==> src/rtl/mod_148_dplca_txop_table_pkg.sv <==
// ---------------------------------------------------------------------------
// mod_148_dplca_pkg
// Shared definitions for the DPLCA transmit-opportunity table manager:
//   - claim_e : TXOP claim encodings as driven by the PLCA control FSM
//   - ON/OFF, TRUE/FALSE single-bit constants
//   - state_e : table-manager FSM state encodings
// ---------------------------------------------------------------------------
package mod_148_dplca_pkg;

    // Encodings are fixed by the control FSM; 2'b11 is undefined and decoded as NONE.
    typedef enum logic [1:0] {
        CLAIM_SOFT = 2'b00,
        CLAIM_HARD = 2'b01,
        CLAIM_NONE = 2'b10
    } claim_e;

    localparam logic ON    = 1'b1;
    localparam logic OFF   = 1'b0;
    localparam logic TRUE  = 1'b1;
    localparam logic FALSE = 1'b0;

    typedef enum logic [1:0] {
        StIdle   = 2'd0,
        StUpdate = 2'd1,
        StAck    = 2'd2,
        StScan   = 2'd3
    } state_e;

endpackage

==> src/rtl/mod_148_dplca_txop_table_if.sv <==
// ---------------------------------------------------------------------------
// mod_148_dplca_txop_table_if
// NEXT_TX_OPPORTUNITY handshake between the PLCA control FSM and the DPLCA
// TXOP table manager.
//   dplca_txop_end        control -> table  level, high in NEXT_TX_OPPORTUNITY
//   dplca_txop_id   [7:0] control -> table  ID of the closing TXOP
//   dplca_txop_claim[1:0] control -> table  claim seen in that TXOP
//   dplca_txop_table_upd  table -> control  table updated for this txop_end
// Modports: master = control FSM side, slave = table manager side.
// ---------------------------------------------------------------------------
interface mod_148_dplca_txop_table_if;
    logic       dplca_txop_end;
    logic [7:0] dplca_txop_id;
    logic [1:0] dplca_txop_claim;
    logic       dplca_txop_table_upd;

    modport master (
        output dplca_txop_end,
        output dplca_txop_id,
        output dplca_txop_claim,
        input  dplca_txop_table_upd
    );

    modport slave (
        input  dplca_txop_end,
        input  dplca_txop_id,
        input  dplca_txop_claim,
        output dplca_txop_table_upd
    );
endinterface

==> src/rtl/mod_148_dplca_age_ram.sv <==
// ---------------------------------------------------------------------------
// mod_148_dplca_age_ram
// NUM_ENTRIES x AGE_W register file holding the per-ID claim age.
//   clk    in           clock
//   clr    in           synchronous clear of all entries (wins over write)
//   we     in           write enable
//   waddr  in  ADDR_W   write address
//   wdata  in  AGE_W    write data
//   raddr  in  ADDR_W   read address
//   rdata  out AGE_W    combinational read data
// ---------------------------------------------------------------------------
module mod_148_dplca_age_ram #(
    parameter int unsigned NUM_ENTRIES = 32,
    parameter int unsigned AGE_W       = 4,
    parameter int unsigned ADDR_W      = 5
) (
    input  logic              clk,
    input  logic              clr,
    input  logic              we,
    input  logic [ADDR_W-1:0] waddr,
    input  logic [AGE_W-1:0]  wdata,
    input  logic [ADDR_W-1:0] raddr,
    output logic [AGE_W-1:0]  rdata
);
    logic [AGE_W-1:0] mem_q [NUM_ENTRIES];

    always_ff @(posedge clk) begin
        if (clr) begin
            for (int i = 0; i < NUM_ENTRIES; i++) begin
                mem_q[i] <= '0;
            end
        end else if (we) begin
            mem_q[waddr] <= wdata;
        end
    end

    assign rdata = mem_q[raddr];

endmodule

==> src/rtl/mod_148_dplca_txop_table.sv <==
// ---------------------------------------------------------------------------
// mod_148_dplca_txop_table
// DPLCA transmit-opportunity table manager beside the PLCA control FSM.
// Keeps a per-ID claim age, acknowledges each NEXT_TX_OPPORTUNITY with
// dplca_txop_table_upd, and on every cycle_start scans the table to derive
// the effective plca_node_count.
// Ports:
//   clk                  in       clock
//   plca_reset           in       synchronous active-high reset
//   dplca_en             in       DPLCA enable (low behaves like reset)
//   dplca_aging          in       ON = NONE visits decrement the entry age
//   plca_node_count_cfg  in  [7:0] static node count used when disabled
//   cycle_start          in       pulse on control FSM entry to SYNCING
//   txop                 slave    TXOP handshake (see _if)
//   plca_node_count      out [7:0] effective node count
//   dplca_local_id       out [7:0] free local ID, 255 when none / not built
//   busy                 out      FSM not idle
// Build option: define DPLCA_AUTO_ID_EN to build free local-ID discovery;
// otherwise dplca_local_id is tied to 255.
// ---------------------------------------------------------------------------
module mod_148_dplca_txop_table
    import mod_148_dplca_pkg::*;
#(
    parameter int unsigned MAX_NODES      = 32,
    parameter int unsigned AGE_W          = 4,
    parameter int unsigned AGE_MAX        = 8,
    parameter int unsigned AGE_SOFT       = 2,
    parameter int unsigned MIN_NODE_COUNT = 8
) (
    input  logic                             clk,
    input  logic                             plca_reset,
    input  logic                             dplca_en,
    input  logic                             dplca_aging,
    input  logic [7:0]                       plca_node_count_cfg,
    input  logic                             cycle_start,
    mod_148_dplca_txop_table_if.slave        txop,
    output logic [7:0]                       plca_node_count,
    output logic [7:0]                       dplca_local_id,
    output logic                             busy
);
    localparam int unsigned       AW       = (MAX_NODES > 1) ? $clog2(MAX_NODES) : 1;
    localparam logic [AGE_W-1:0]  AgeMax   = AGE_W'(AGE_MAX);
    localparam logic [AGE_W-1:0]  AgeSoft  = AGE_W'(AGE_SOFT);
    localparam logic [8:0]        NodesMax = 9'(MAX_NODES);
    localparam logic [8:0]        NodesMin = 9'(MIN_NODE_COUNT);
    localparam logic [AW-1:0]     LastIdx  = AW'(MAX_NODES - 1);

    state_e           state_q, state_d;
    logic             clr;
    logic             txop_end_d;
    logic             txop_rise;
    logic             scan_last;
    logic             id_valid;
    logic [7:0]       id_q;
    logic [1:0]       claim_q;
    logic             pend_q;
    logic             scan_pend_q;
    logic [AW-1:0]    idx_q;
    logic [AW-1:0]    hi_q, hi_d;
    logic             hi_found_q, hi_found_d;
    logic             entry_active;
    logic [7:0]       node_count_q;
    logic [8:0]       count_raw;
    logic [7:0]       count_clamped;
    logic             table_upd_q;
    logic             ram_we;
    logic [AW-1:0]    ram_raddr;
    logic [AGE_W-1:0] ram_rdata, ram_wdata;

    // Disabling DPLCA is treated exactly like a reset.
    assign clr       = plca_reset | ~dplca_en;
    assign txop_rise = txop.dplca_txop_end & ~txop_end_d;
    assign scan_last = (idx_q == LastIdx);
    assign id_valid  = ({1'b0, id_q} < NodesMax);

    // Follows the input even in reset so a txop_end still high at reset
    // release is not mistaken for a new rising edge.
    always_ff @(posedge clk) begin
        txop_end_d <= txop.dplca_txop_end;
    end

    // ----------------------------------------------------------------- FSM
    always_ff @(posedge clk) begin
        if (clr) begin
            state_q <= StIdle;
        end else begin
            state_q <= state_d;
        end
    end

    always_comb begin
        state_d = state_q;
        unique case (state_q)
            StIdle: begin
                // A closing TXOP beats a scan request.
                if (txop_rise) begin
                    state_d = StUpdate;
                end else if (cycle_start || scan_pend_q) begin
                    state_d = StScan;
                end
            end
            StUpdate: state_d = StAck;
            StAck: begin
                if (!txop.dplca_txop_end) begin
                    state_d = StIdle;
                end
            end
            StScan: begin
                if (scan_last) begin
                    state_d = (pend_q || txop_rise) ? StUpdate : StIdle;
                end
            end
            default: state_d = StIdle;
        endcase
    end

    always_comb begin
        busy      = (state_q != StIdle);
        ram_we    = (state_q == StUpdate) && id_valid;
        ram_raddr = (state_q == StScan) ? idx_q : id_q[AW-1:0];
        ram_wdata = ram_rdata;
        if (claim_q == CLAIM_HARD) begin
            ram_wdata = AgeMax;
        end else if (claim_q == CLAIM_SOFT) begin
            if (ram_rdata < AgeSoft) begin
                ram_wdata = AgeSoft;
            end
        end else if (dplca_aging == ON && ram_rdata != '0) begin
            // NONE and undefined claims: one step of aging per visit.
            ram_wdata = ram_rdata - 1'b1;
        end
    end

    // ----------------------------------------------------------- age table
    mod_148_dplca_age_ram #(
        .NUM_ENTRIES (MAX_NODES),
        .AGE_W       (AGE_W),
        .ADDR_W      (AW)
    ) u_age_ram (
        .clk   (clk),
        .clr   (clr),
        .we    (ram_we),
        .waddr (id_q[AW-1:0]),
        .wdata (ram_wdata),
        .raddr (ram_raddr),
        .rdata (ram_rdata)
    );

    // -------------------------------------------------------- scan datapath
    assign entry_active = (ram_rdata != '0);
    assign hi_d         = entry_active ? idx_q : hi_q;
    assign hi_found_d   = hi_found_q | entry_active;

    always_comb begin
        count_raw = hi_found_d ? (9'(hi_d) + 9'd2) : NodesMin;
        if (count_raw < NodesMin) begin
            count_clamped = NodesMin[7:0];
        end else if (count_raw > NodesMax) begin
            count_clamped = NodesMax[7:0];
        end else begin
            count_clamped = count_raw[7:0];
        end
    end

    always_ff @(posedge clk) begin
        if (clr) begin
            id_q         <= 8'hFF;
            claim_q      <= CLAIM_NONE;
            pend_q       <= FALSE;
            scan_pend_q  <= FALSE;
            idx_q        <= '0;
            hi_q         <= '0;
            hi_found_q   <= FALSE;
            node_count_q <= plca_node_count_cfg;
            table_upd_q  <= FALSE;
        end else begin
            // Capture only where the edge is going to be serviced.
            if (txop_rise && (state_q == StIdle || state_q == StScan)) begin
                id_q    <= txop.dplca_txop_id;
                claim_q <= txop.dplca_txop_claim;
            end

            if (state_q == StScan) begin
                pend_q <= scan_last ? FALSE : (pend_q | txop_rise);
            end

            if (cycle_start && (state_q == StUpdate || state_q == StAck ||
                                (state_q == StIdle && txop_rise))) begin
                scan_pend_q <= TRUE;
            end else if (state_q == StIdle && state_d == StScan) begin
                scan_pend_q <= FALSE;
            end

            if (state_q == StScan) begin
                idx_q      <= scan_last ? '0 : idx_q + 1'b1;
                hi_q       <= scan_last ? '0 : hi_d;
                hi_found_q <= scan_last ? FALSE : hi_found_d;
                if (scan_last) begin
                    node_count_q <= count_clamped;
                end
            end

            if (state_q == StUpdate) begin
                table_upd_q <= TRUE;
            end else if (state_q == StAck && !txop.dplca_txop_end) begin
                table_upd_q <= FALSE;
            end
        end
    end

    assign txop.dplca_txop_table_upd = table_upd_q;
    assign plca_node_count           = dplca_en ? node_count_q : plca_node_count_cfg;

    // ------------------------------------------------------ free local ID
`ifdef DPLCA_AUTO_ID_EN
    logic [AW-1:0] free_q;
    logic          free_found_q;
    logic          free_hit;
    logic [7:0]    local_id_q;

    // ID 0 is the coordinator and never offered as a local ID.
    assign free_hit = (idx_q != '0) && !entry_active && !free_found_q;

    always_ff @(posedge clk) begin
        if (clr) begin
            free_q       <= '0;
            free_found_q <= FALSE;
            local_id_q   <= 8'hFF;
        end else if (state_q == StScan) begin
            if (scan_last) begin
                free_q       <= '0;
                free_found_q <= FALSE;
                if (free_found_q) begin
                    local_id_q <= 8'(free_q);
                end else if (free_hit) begin
                    local_id_q <= 8'(idx_q);
                end else begin
                    local_id_q <= 8'hFF;
                end
            end else if (free_hit) begin
                free_q       <= idx_q;
                free_found_q <= TRUE;
            end
        end
    end

    assign dplca_local_id = local_id_q;
`else
    assign dplca_local_id = 8'hFF;
`endif

endmodule

==> src/flat_wrapper.sv <==
// flat-port wrapper written by rule: the top's interface ports become plain ports
module mod_148_dplca_txop_table_flat import mod_148_dplca_pkg::*;
#(
    parameter int unsigned MAX_NODES      = 32,
    parameter int unsigned AGE_W          = 4,
    parameter int unsigned AGE_MAX        = 8,
    parameter int unsigned AGE_SOFT       = 2,
    parameter int unsigned MIN_NODE_COUNT = 8
)
  (clk, plca_reset, dplca_en, dplca_aging, plca_node_count_cfg, cycle_start, plca_node_count, dplca_local_id, busy, txop_dplca_txop_end, txop_dplca_txop_id, txop_dplca_txop_claim, txop_dplca_txop_table_upd);
  mod_148_dplca_txop_table_if txop_i ();
  input  logic clk;
  input  logic plca_reset;
  input  logic dplca_en;
  input  logic dplca_aging;
  input  logic [7:0] plca_node_count_cfg;
  input  logic cycle_start;
  output logic [7:0] plca_node_count;
  output logic [7:0] dplca_local_id;
  output logic busy;
  input wire logic [$bits(txop_i.dplca_txop_end)-1:0] txop_dplca_txop_end;
  input wire logic [$bits(txop_i.dplca_txop_id)-1:0] txop_dplca_txop_id;
  input wire logic [$bits(txop_i.dplca_txop_claim)-1:0] txop_dplca_txop_claim;
  output wire logic [$bits(txop_i.dplca_txop_table_upd)-1:0] txop_dplca_txop_table_upd;
  assign txop_i.dplca_txop_end = txop_dplca_txop_end;
  assign txop_i.dplca_txop_id = txop_dplca_txop_id;
  assign txop_i.dplca_txop_claim = txop_dplca_txop_claim;
  assign txop_dplca_txop_table_upd = txop_i.dplca_txop_table_upd;
  mod_148_dplca_txop_table #(.MAX_NODES(MAX_NODES), .AGE_W(AGE_W), .AGE_MAX(AGE_MAX), .AGE_SOFT(AGE_SOFT), .MIN_NODE_COUNT(MIN_NODE_COUNT)) u_core (.clk(clk), .plca_reset(plca_reset), .dplca_en(dplca_en), .dplca_aging(dplca_aging), .plca_node_count_cfg(plca_node_count_cfg), .cycle_start(cycle_start), .txop(txop_i), .plca_node_count(plca_node_count), .dplca_local_id(dplca_local_id), .busy(busy));
endmodule
==> config.mk <==
export PLATFORM = asap7
export DESIGN_NAME = mod_148_dplca_txop_table_flat
export DESIGN_NICKNAME = d
export VERILOG_FILES = /design/src/rtl/mod_148_dplca_txop_table_pkg.sv /design/src/rtl/mod_148_dplca_txop_table_if.sv /design/src/rtl/mod_148_dplca_age_ram.sv /design/src/rtl/mod_148_dplca_txop_table.sv /design/src/flat_wrapper.sv
export SDC_FILE = /design/constraint.sdc
export NUM_CORES = 1
export LEC_CHECK = 0
export ABC_AREA = 1
export BUFFER_PORTS_ARGS = -buffer_cell BUFx2_ASAP7_75t_R
export CAP_MARGIN = 10
export CORE_AREA = 1 1 17.8 18
export CORNER = TC
export CTS_CLUSTER_SIZE = 16
export DETAILED_ROUTE_END_ITERATION = 8
export DIE_AREA = 0 0 18.8 19
export PLACE_DENSITY = 0.85
export SLEW_MARGIN = 30
export SYNTH_ARGS = -nofsm -noshare
export SYNTH_HDL_FRONTEND = slang
export SYNTH_SLANG_ARGS = --single-unit
export TNS_END_PERCENT = 5
==> constraint.sdc <==
# times in ps, capacitances in fF
create_clock -name clk -period 500 [get_ports clk]
set_clock_uncertainty 10 [all_clocks]
set_input_delay 0 -clock clk [delete_from_list [all_inputs] [get_ports clk]]
set_output_delay 0 -clock clk [all_outputs]
set_load 2 [all_outputs]
==> results of run 1 <==
[cells in the final DEF, fill, tap and decap left out, drive strengths merged]
master / Yosys / layout
OA21: 7 / 7
AND4: 2 / 2
AOI21: 125 / 125
CKINVDC: 0 / 1
OAI21: 239 / 239
BUF: 82 / 252
OR2: 3 / 3
AOI22: 5 / 5
AND5: 1 / 1
AO22: 5 / 5
OAI22: 18 / 18
NAND3: 36 / 36
TIEHI: 1 / 8
DFFHQN: 163 / 163
NOR3: 10 / 10
AND2: 51 / 51
AND3: 22 / 22
OR3: 3 / 3
INV: 232 / 239
OA211: 3 / 3
AO21: 40 / 40
NAND2: 160 / 160
AO32: 32 / 32
NOR2: 80 / 80
XNOR2: 1 / 1
[routing by layer]
layer,vias to the layer above,wire length (um),global-route usage
M1,4639,-,-
M2,6773,1250,0.297
M3,1133,2120,0.268
M4,122,584,0.0201
M5,4,148,0.0294
M6,2,1,0
M7,-,2,0
[registers in the layout (all words and copies together) (netlist names), 2 cells and up]
signal	flops
u_core.id_q	8
u_core.idx_q	5
u_core.node_count_q	8
u_core.claim_q	2
u_core.hi_q	5
u_core.u_age_ram.mem_q	128
u_core.state_q	2
[cell families after synthesis]
family,share of synthesized area
buffers and inverters,0.117
AOI/OAI and AO/OA,0.348
xor gates and xnor gates,0.00102
and+or+nand+nor,0.232
DFF,0.302
other,0.000278
[what timing repair did]
item,4_1_cts,5_1_grt
hold buffers,95,0
endpoints found under the hold margin,27,0
resized for setup,0,62
setup endpoints to repair,0,104
setup buffers,0,35
[power groups by stage]
stage / clock (mW) / combinational, mW / sequential (mW)
final: 0.422 / 0.108 / 0.392
after global routing: 0.430 / 0.110 / 0.391
after CTS: 0.417 / 0.0910 / 0.392
after detailed placement: 0 / 0.0779 / 0.406
after global placement: 0 / 0.0772 / 0.406
after floorplan: 0 / 0.0670 / 0.405
[layout make-up]
cell class                      count  area share
Inverter                          232      0.0567
Multi-Input combinational cell    843       0.502
Timing Repair Buffer              227       0.124
Clock buffer                       25      0.0313
Sequential cell                   163       0.258
Tie cell                            8     0.00190
Timing Repair inverter              1    0.000476
Tap cell                          124      0.0197
Clock inverter                      7     0.00531
[worst max-delay path by stage]
stage               slack, ps                                           to                          from  cells after the start
floorplan                   2  u_core.u_age_ram.mem_q[26][1]$_SDFFCE_PN0P_  u_core.state_q[0]$_SDFF_PP0_                     19
global placement           12             u_core.node_count_q[0]$_DFFE_PP_  u_core.state_q[1]$_SDFF_PP0_                     18
detailed placement          8             u_core.node_count_q[0]$_DFFE_PP_  u_core.state_q[1]$_SDFF_PP0_                     18
CTS                         4             u_core.node_count_q[0]$_DFFE_PP_  u_core.state_q[1]$_SDFF_PP0_                     18
global route              -26   u_core.u_age_ram.mem_q[7][0]$_SDFFCE_PN0P_  u_core.state_q[1]$_SDFF_PP0_                     20
finish                    -13   u_core.u_age_ram.mem_q[7][0]$_SDFFCE_PN0P_  u_core.state_q[1]$_SDFF_PP0_                     20
[stage by stage]
stage	hold WS, ps	setup slack [ps]
2_1_floorplan	-20.6	2.07
3_3_place_gp	2.03	12.4
3_5_place_dp	2.17	7.80
4_1_cts	4.31	3.66
5_1_grt	5.62	-26.1
6_report	8.78	-13.0
[tightest hold or removal path, delay by kind of cell]
kind	cells	cell delay (ps)
buf+inv	5	85
compound gates	2	35
==> impl_metrics.tcl, run 1 <==
set metrics [dict create \
    h-tree-depth 4 \
    leakagePower_nw 186 \
    ys_ff_latch 163 \
    ys_seq_area_frac 0.302 \
    holdPathStages 7 \
    path_clk_slew_ps 19 \
    maxSlewHeadroom 0.316 \
    grtUsageTotal 0.127 \
    port_buffers 33 \
    cts_tree "done" \
    gr-total-overflow 0 \
    pwr-share-seq 0.425 \
    via_per_inst 7.77 \
    yosysTopAreaCell "DFFHQNx1" \
    syn2layout_area_growth_pct 16.8 \
    regToRegStartpoint "u_core.state_q[1]$_SDFF_PP0_" \
    critPathLaunchType "flip-flop" \
    multiInputGateArea_um2 92.4 \
    post-place-cells 1455 \
    seq_area_um2 47.5 \
    final_area_um2 184 \
    r2r-end "u_core.u_age_ram.mem_q[7][0]$_SDFFCE_PN0P_" \
    fmax_mhz 1950 \
    worst_slew_pin_slew_ps 219 \
    synth_top_area_frac 0.302 \
    drtIter0Drc 274 \
    nets 1517 \
    rsz0062_at_grt "true" \
    synth_area_um2 158 \
    ir_drop_uv 3020 \
    clock_latency_ps 88 \
    numClockSinks 163 \
    fillers 1061 \
    fin_cells 1630 \
    final_antenna_net_count 0 \
    grt_pass1_wl_um 5760 \
    fin_tns_setup_ps -428 \
    rr_worst_depth 20 \
    final-setup-viol-count 67 \
    cpMostUsedCell "BUFx6f" \
    num_rows 62 \
    via_count 12700 \
    die_area_um2 357 \
    async_flop_share 0 \
    power_frac_clock 0.458 \
    r2r_setup_slack_ps -13 \
    critPathKind "flip-flop to flip-flop" \
    grt_pass1_vias 11000 \
    final-hold-violation-count 0 \
    yosysWarnings 1 \
    power_mw 0.922 \
    ios 42 \
    min_path_type "input port to flip-flop" \
    synth_most_common_cell "OAI21x1" \
    hpwl_um 2450 \
    comb_power_share 0.117 \
    hold_start "txop_dplca_txop_id[6]" \
    min_to "u_core.id_q[6]$_SDFFE_PP1P_" \
    synth_top_cells_by_area "DFFHQNx1, OAI21x1, AOI21x1, NAND2x1, INVx1" \
    violations "setup timing" \
    synth_common_cells "OAI21x1, INVx1, DFFHQNx1" \
    maxCapViolations 0 \
    cpMaxStageDelayCell "DFFHQNx1" \
    fin_ws_ps -13.0 \
    crit_path_max_fanout 15 \
    initial_core_util 0.562 \
    final_layout_size_suffix_gt1_frac 0.237 \
    crit_arrival_ps 580 \
    critPathMaxStageDelay_ps 54 \
    synthFlopType "DFFHQNx1" \
    die_y_um 19 \
    critPathTopFamily "buffers and inverters" \
    clk_path_buf_depth 2 \
    worstSetupEndpointType "flip-flop" \
    crit_chain "BUFx6f -> BUFx12f -> BUFx6f -> NOR3x2 -> NOR2x2 -> BUFx6f -> BUFx6f -> AOI21x1 -> OAI21x1 -> AOI21x1 -> OAI21x1 -> NAND2x1 -> NOR2x2 -> NAND2x2 -> AND3x4 -> BUFx3 -> NOR3x1 -> OAI21x1 -> BUFx6f -> OAI22x1" \
    cts_inserted_buffers 17 \
    intPower_mw 0.685 \
    fin_util 0.657 \
    p_sw_mw 0.237 \
    core_um2 280 \
    worstPathRequired_ps 567 \
    finalCriticalPeriod_ps 513 \
    dr.pass1.iters 3 \
    critical_path_buf_inv_count 7 \
    placed_area_um2 162 \
    drcViolationCount 0 \
    syn_inst 1321 \
    p_sw_frac 0.257 \
    power_density_nw_per_um2 5010 \
    antenna_cells 0 \
    routed_wl_um 4120 \
    fin_crit_sh 1.03 \
    wl_per_cell_um 2.52 \
    cts_root_buf "BUFx4" \
    gp_congestion 0.599 \
    synthDistinctLibCells 37 \
    drv_slew 0 \
    grt_max_degree 41 \
    die_w_um 18.8 \
    status "finished, violations left" \
    syn_avg_cell_area_um2 0.119 \
]
Power figures use the tool's default switching activity.
==> run 2, diff against run 1 <==
--- a/config.mk
+++ b/config.mk
@@ -8,12 +8,12 @@
 export ABC_AREA = 1
 export BUFFER_PORTS_ARGS = -buffer_cell BUFx2_ASAP7_75t_R
 export CAP_MARGIN = 10
-export CORE_AREA = 1 1 17.8 18
+export CORE_AREA = 1 1 16.4 16.6
 export CORNER = TC
 export CTS_CLUSTER_SIZE = 16
 export DETAILED_ROUTE_END_ITERATION = 8
-export DIE_AREA = 0 0 18.8 19
-export PLACE_DENSITY = 0.85
+export DIE_AREA = 0 0 17.4 17.6
+export PLACE_DENSITY = 0.94
 export SLEW_MARGIN = 30
 export SYNTH_ARGS = -nofsm -noshare
 export SYNTH_HDL_FRONTEND = slang
==> constraint.sdc (replaced) <==
# times in ps, capacitances in fF
create_clock -name clk -period 590 [get_ports clk]
set_clock_uncertainty 10 [all_clocks]
set_input_delay 0 -clock clk [delete_from_list [all_inputs] [get_ports clk]]
set_output_delay 0 -clock clk [all_outputs]
set_load 2 [all_outputs]
==> impl_metrics.tcl, run 2 (synthesis results as in run 1) <==
set metrics [dict create \
    status "finished, violations left" \
    violations "setup timing" \
    cts_inserted_buffers 17 \
    port_buffers 33 \
    worstSetupEndpointType "flip-flop" \
    holdPathStages 8 \
    largest_register_ffs 128 \
    maxSlewHeadroom 0.432 \
    ios 42 \
    worstPathRequired_ps 658 \
    dr.pass1.iters 4 \
    rr_worst_depth 19 \
    final-setup-viol-count 21 \
    final_antenna_net_count 0 \
    fin_ws_ps -6.13 \
    via_count 12800 \
    die_w_um 17.4 \
    critPathLaunchType "flip-flop" \
    core_um2 236 \
    clock_latency_ps 96 \
    cts_root_buf "BUFx4" \
    final_cell_mix "OAI21x1, INVx1, DFFHQNx1" \
    critPathKind "flip-flop to flip-flop" \
    cts_tree "done" \
    maxCapViolations 0 \
    p_sw_frac 0.306 \
    final-hold-violation-count 0 \
    grt_pass1_wl_um 6190 \
    comb_power_share 0.111 \
    power_density_nw_per_um2 4100 \
    drcViolationCount 0 \
    p_sw_mw 0.219 \
    finalCriticalPeriod_ps 596 \
    final_common_cell "OAI21x1" \
    nets 1464 \
    leakagePower_nw 162 \
    via_per_inst 8.18 \
    crit_arrival_ps 664 \
    grt_pass1_vias 11600 \
    gp_congestion 0.587 \
    initial_core_util 0.667 \
    ir_drop_uv 2070 \
    grtUsageTotal 0.159 \
    die_y_um 17.6 \
    antenna_cells 0 \
    regMostFlops "u_core.u_age_ram.mem_q" \
    min_path_type "input port to flip-flop" \
    intPower_mw 0.495 \
    num_rows 57 \
    fin_crit_sh 1.01 \
    gr-total-overflow 0 \
    routed_wl_um 4130 \
    grt_max_degree 48 \
    worst_slew_pin_slew_ps 182 \
    clk_path_buf_depth 2 \
    place_ws_ps 26.3 \
    power_frac_clock 0.425 \
    hpwl_um 2440 \
    wl_per_cell_um 2.63 \
    fillers 804 \
    numClockSinks 163 \
    fin_util 0.737 \
    fmax_mhz 1680 \
    top_regs "u_core.u_age_ram.mem_q (128), u_core.id_q (8), u_core.node_count_q (8)" \
    drv_slew 0 \
    pwr-share-seq 0.464 \
    final_layout_size_suffix_gt1_frac 0.204 \
    drtIter0Drc 386 \
    syn2layout_area_growth_pct 10.5 \
    h-tree-depth 4 \
    crit_path_max_fanout 38 \
    path_clk_slew_ps 21 \
    die_area_um2 306 \
]
## run 2: cell types whose count changed in the layout (fill, tap and decap cells not counted), moves of 3 or more
cell     previous run  this run
BUFx2             128       125
NAND2x1           149       152
BUFx4f              8         1
BUFx12f            11         0
INVx8               1         4
BUFx6f             26        13
NAND3x1            33        36
BUFx3              47        32
BUFx24              5         0
BUFx10             23        18
NAND3x2             3         0
## run 2: power groups by stage
stage,combinational [mW],clock (mW),sequential (mW)
floorplan,0.0568,0,0.344
global placement,0.0626,0,0.344
detailed placement,0.0633,0,0.344
CTS,0.0744,0.297,0.332
global route,0.0806,0.308,0.331
finish,0.0791,0.303,0.331
## run 2: final timing paths
path	start	to	slack, ps
setup reg to reg	u_core.state_q[1]$_SDFF_PP0_	u_core.u_age_ram.mem_q[26][2]$_SDFFCE_PN0P_	-6
hold / removal	plca_node_count_cfg[0]	u_core.node_count_q[0]$_DFFE_PP_	3
setup / recovery	u_core.state_q[1]$_SDFF_PP0_	u_core.u_age_ram.mem_q[26][2]$_SDFFCE_PN0P_	-6
hold reg to reg	u_core.u_age_ram.mem_q[4][0]$_SDFFCE_PN0P_	u_core.u_age_ram.mem_q[4][0]$_SDFFCE_PN0P_	43
## run 2: through the flow
step           cell area, um^2  power [mW]  hold WS, ps  setup TNS [ps]  cells
2_1_floorplan              158       0.400        -20.6               0   1328
3_3_place_gp               159       0.407         2.54               0   1428
3_5_place_dp               159       0.408         2.39               0   1428
4_1_cts                    172       0.703         2.91               0   1552
5_1_grt                    174       0.720        0.348            -114   1567
6_report                   174       0.714         2.67           -62.7   1567
## run 2: layout make-up
type	count	area [um^2]	area share
Sequential cell	163	47.5	0.273
Tap cell	114	3.32	0.0191
Timing Repair Buffer	174	14.4	0.0829
Inverter	232	10.4	0.0597
Clock inverter	15	2.87	0.0165
Clock buffer	17	3.37	0.0194
Multi-Input combinational cell	844	91.8	0.527
Tie cell	8	0.350	0.00201
## run 2: metal layers
layer / up-vias / track usage / wire length, um
M6: 0 / 0 / 7
M3: 1399 / 0.342 / 2080
M2: 6669 / 0.343 / 1190
M4: 199 / 0.0484 / 679
M7: - / 0 / 0
M1: 4536 / - / -
M5: 10 / 0.0395 / 173
## run 2: timing repair
item	4_1_cts	5_1_grt
hold endpoints to repair	30	0
setup endpoints to repair	0	90
gates resized for setup	0	7
setup buffers	0	14
hold buffers	92	0
## run 2: worst max-delay path, cell delays in order (launching register included)
cell	delay, ps
DFFHQNx2	73
BUFx3	28
NOR2x2	15
NAND2x2	18
BUFx6f	39
AOI21x1	40
INVx1	19
AOI21x1	16
OAI21x1	16
AOI21x1	15
OAI21x1	16
NAND2x2	24
NOR2x2	26
NAND2x2	24
AND3x4	33
AND2x2	26
AOI21x1	19
NAND2x2	32
BUFx6f	32
OAI21x1	13
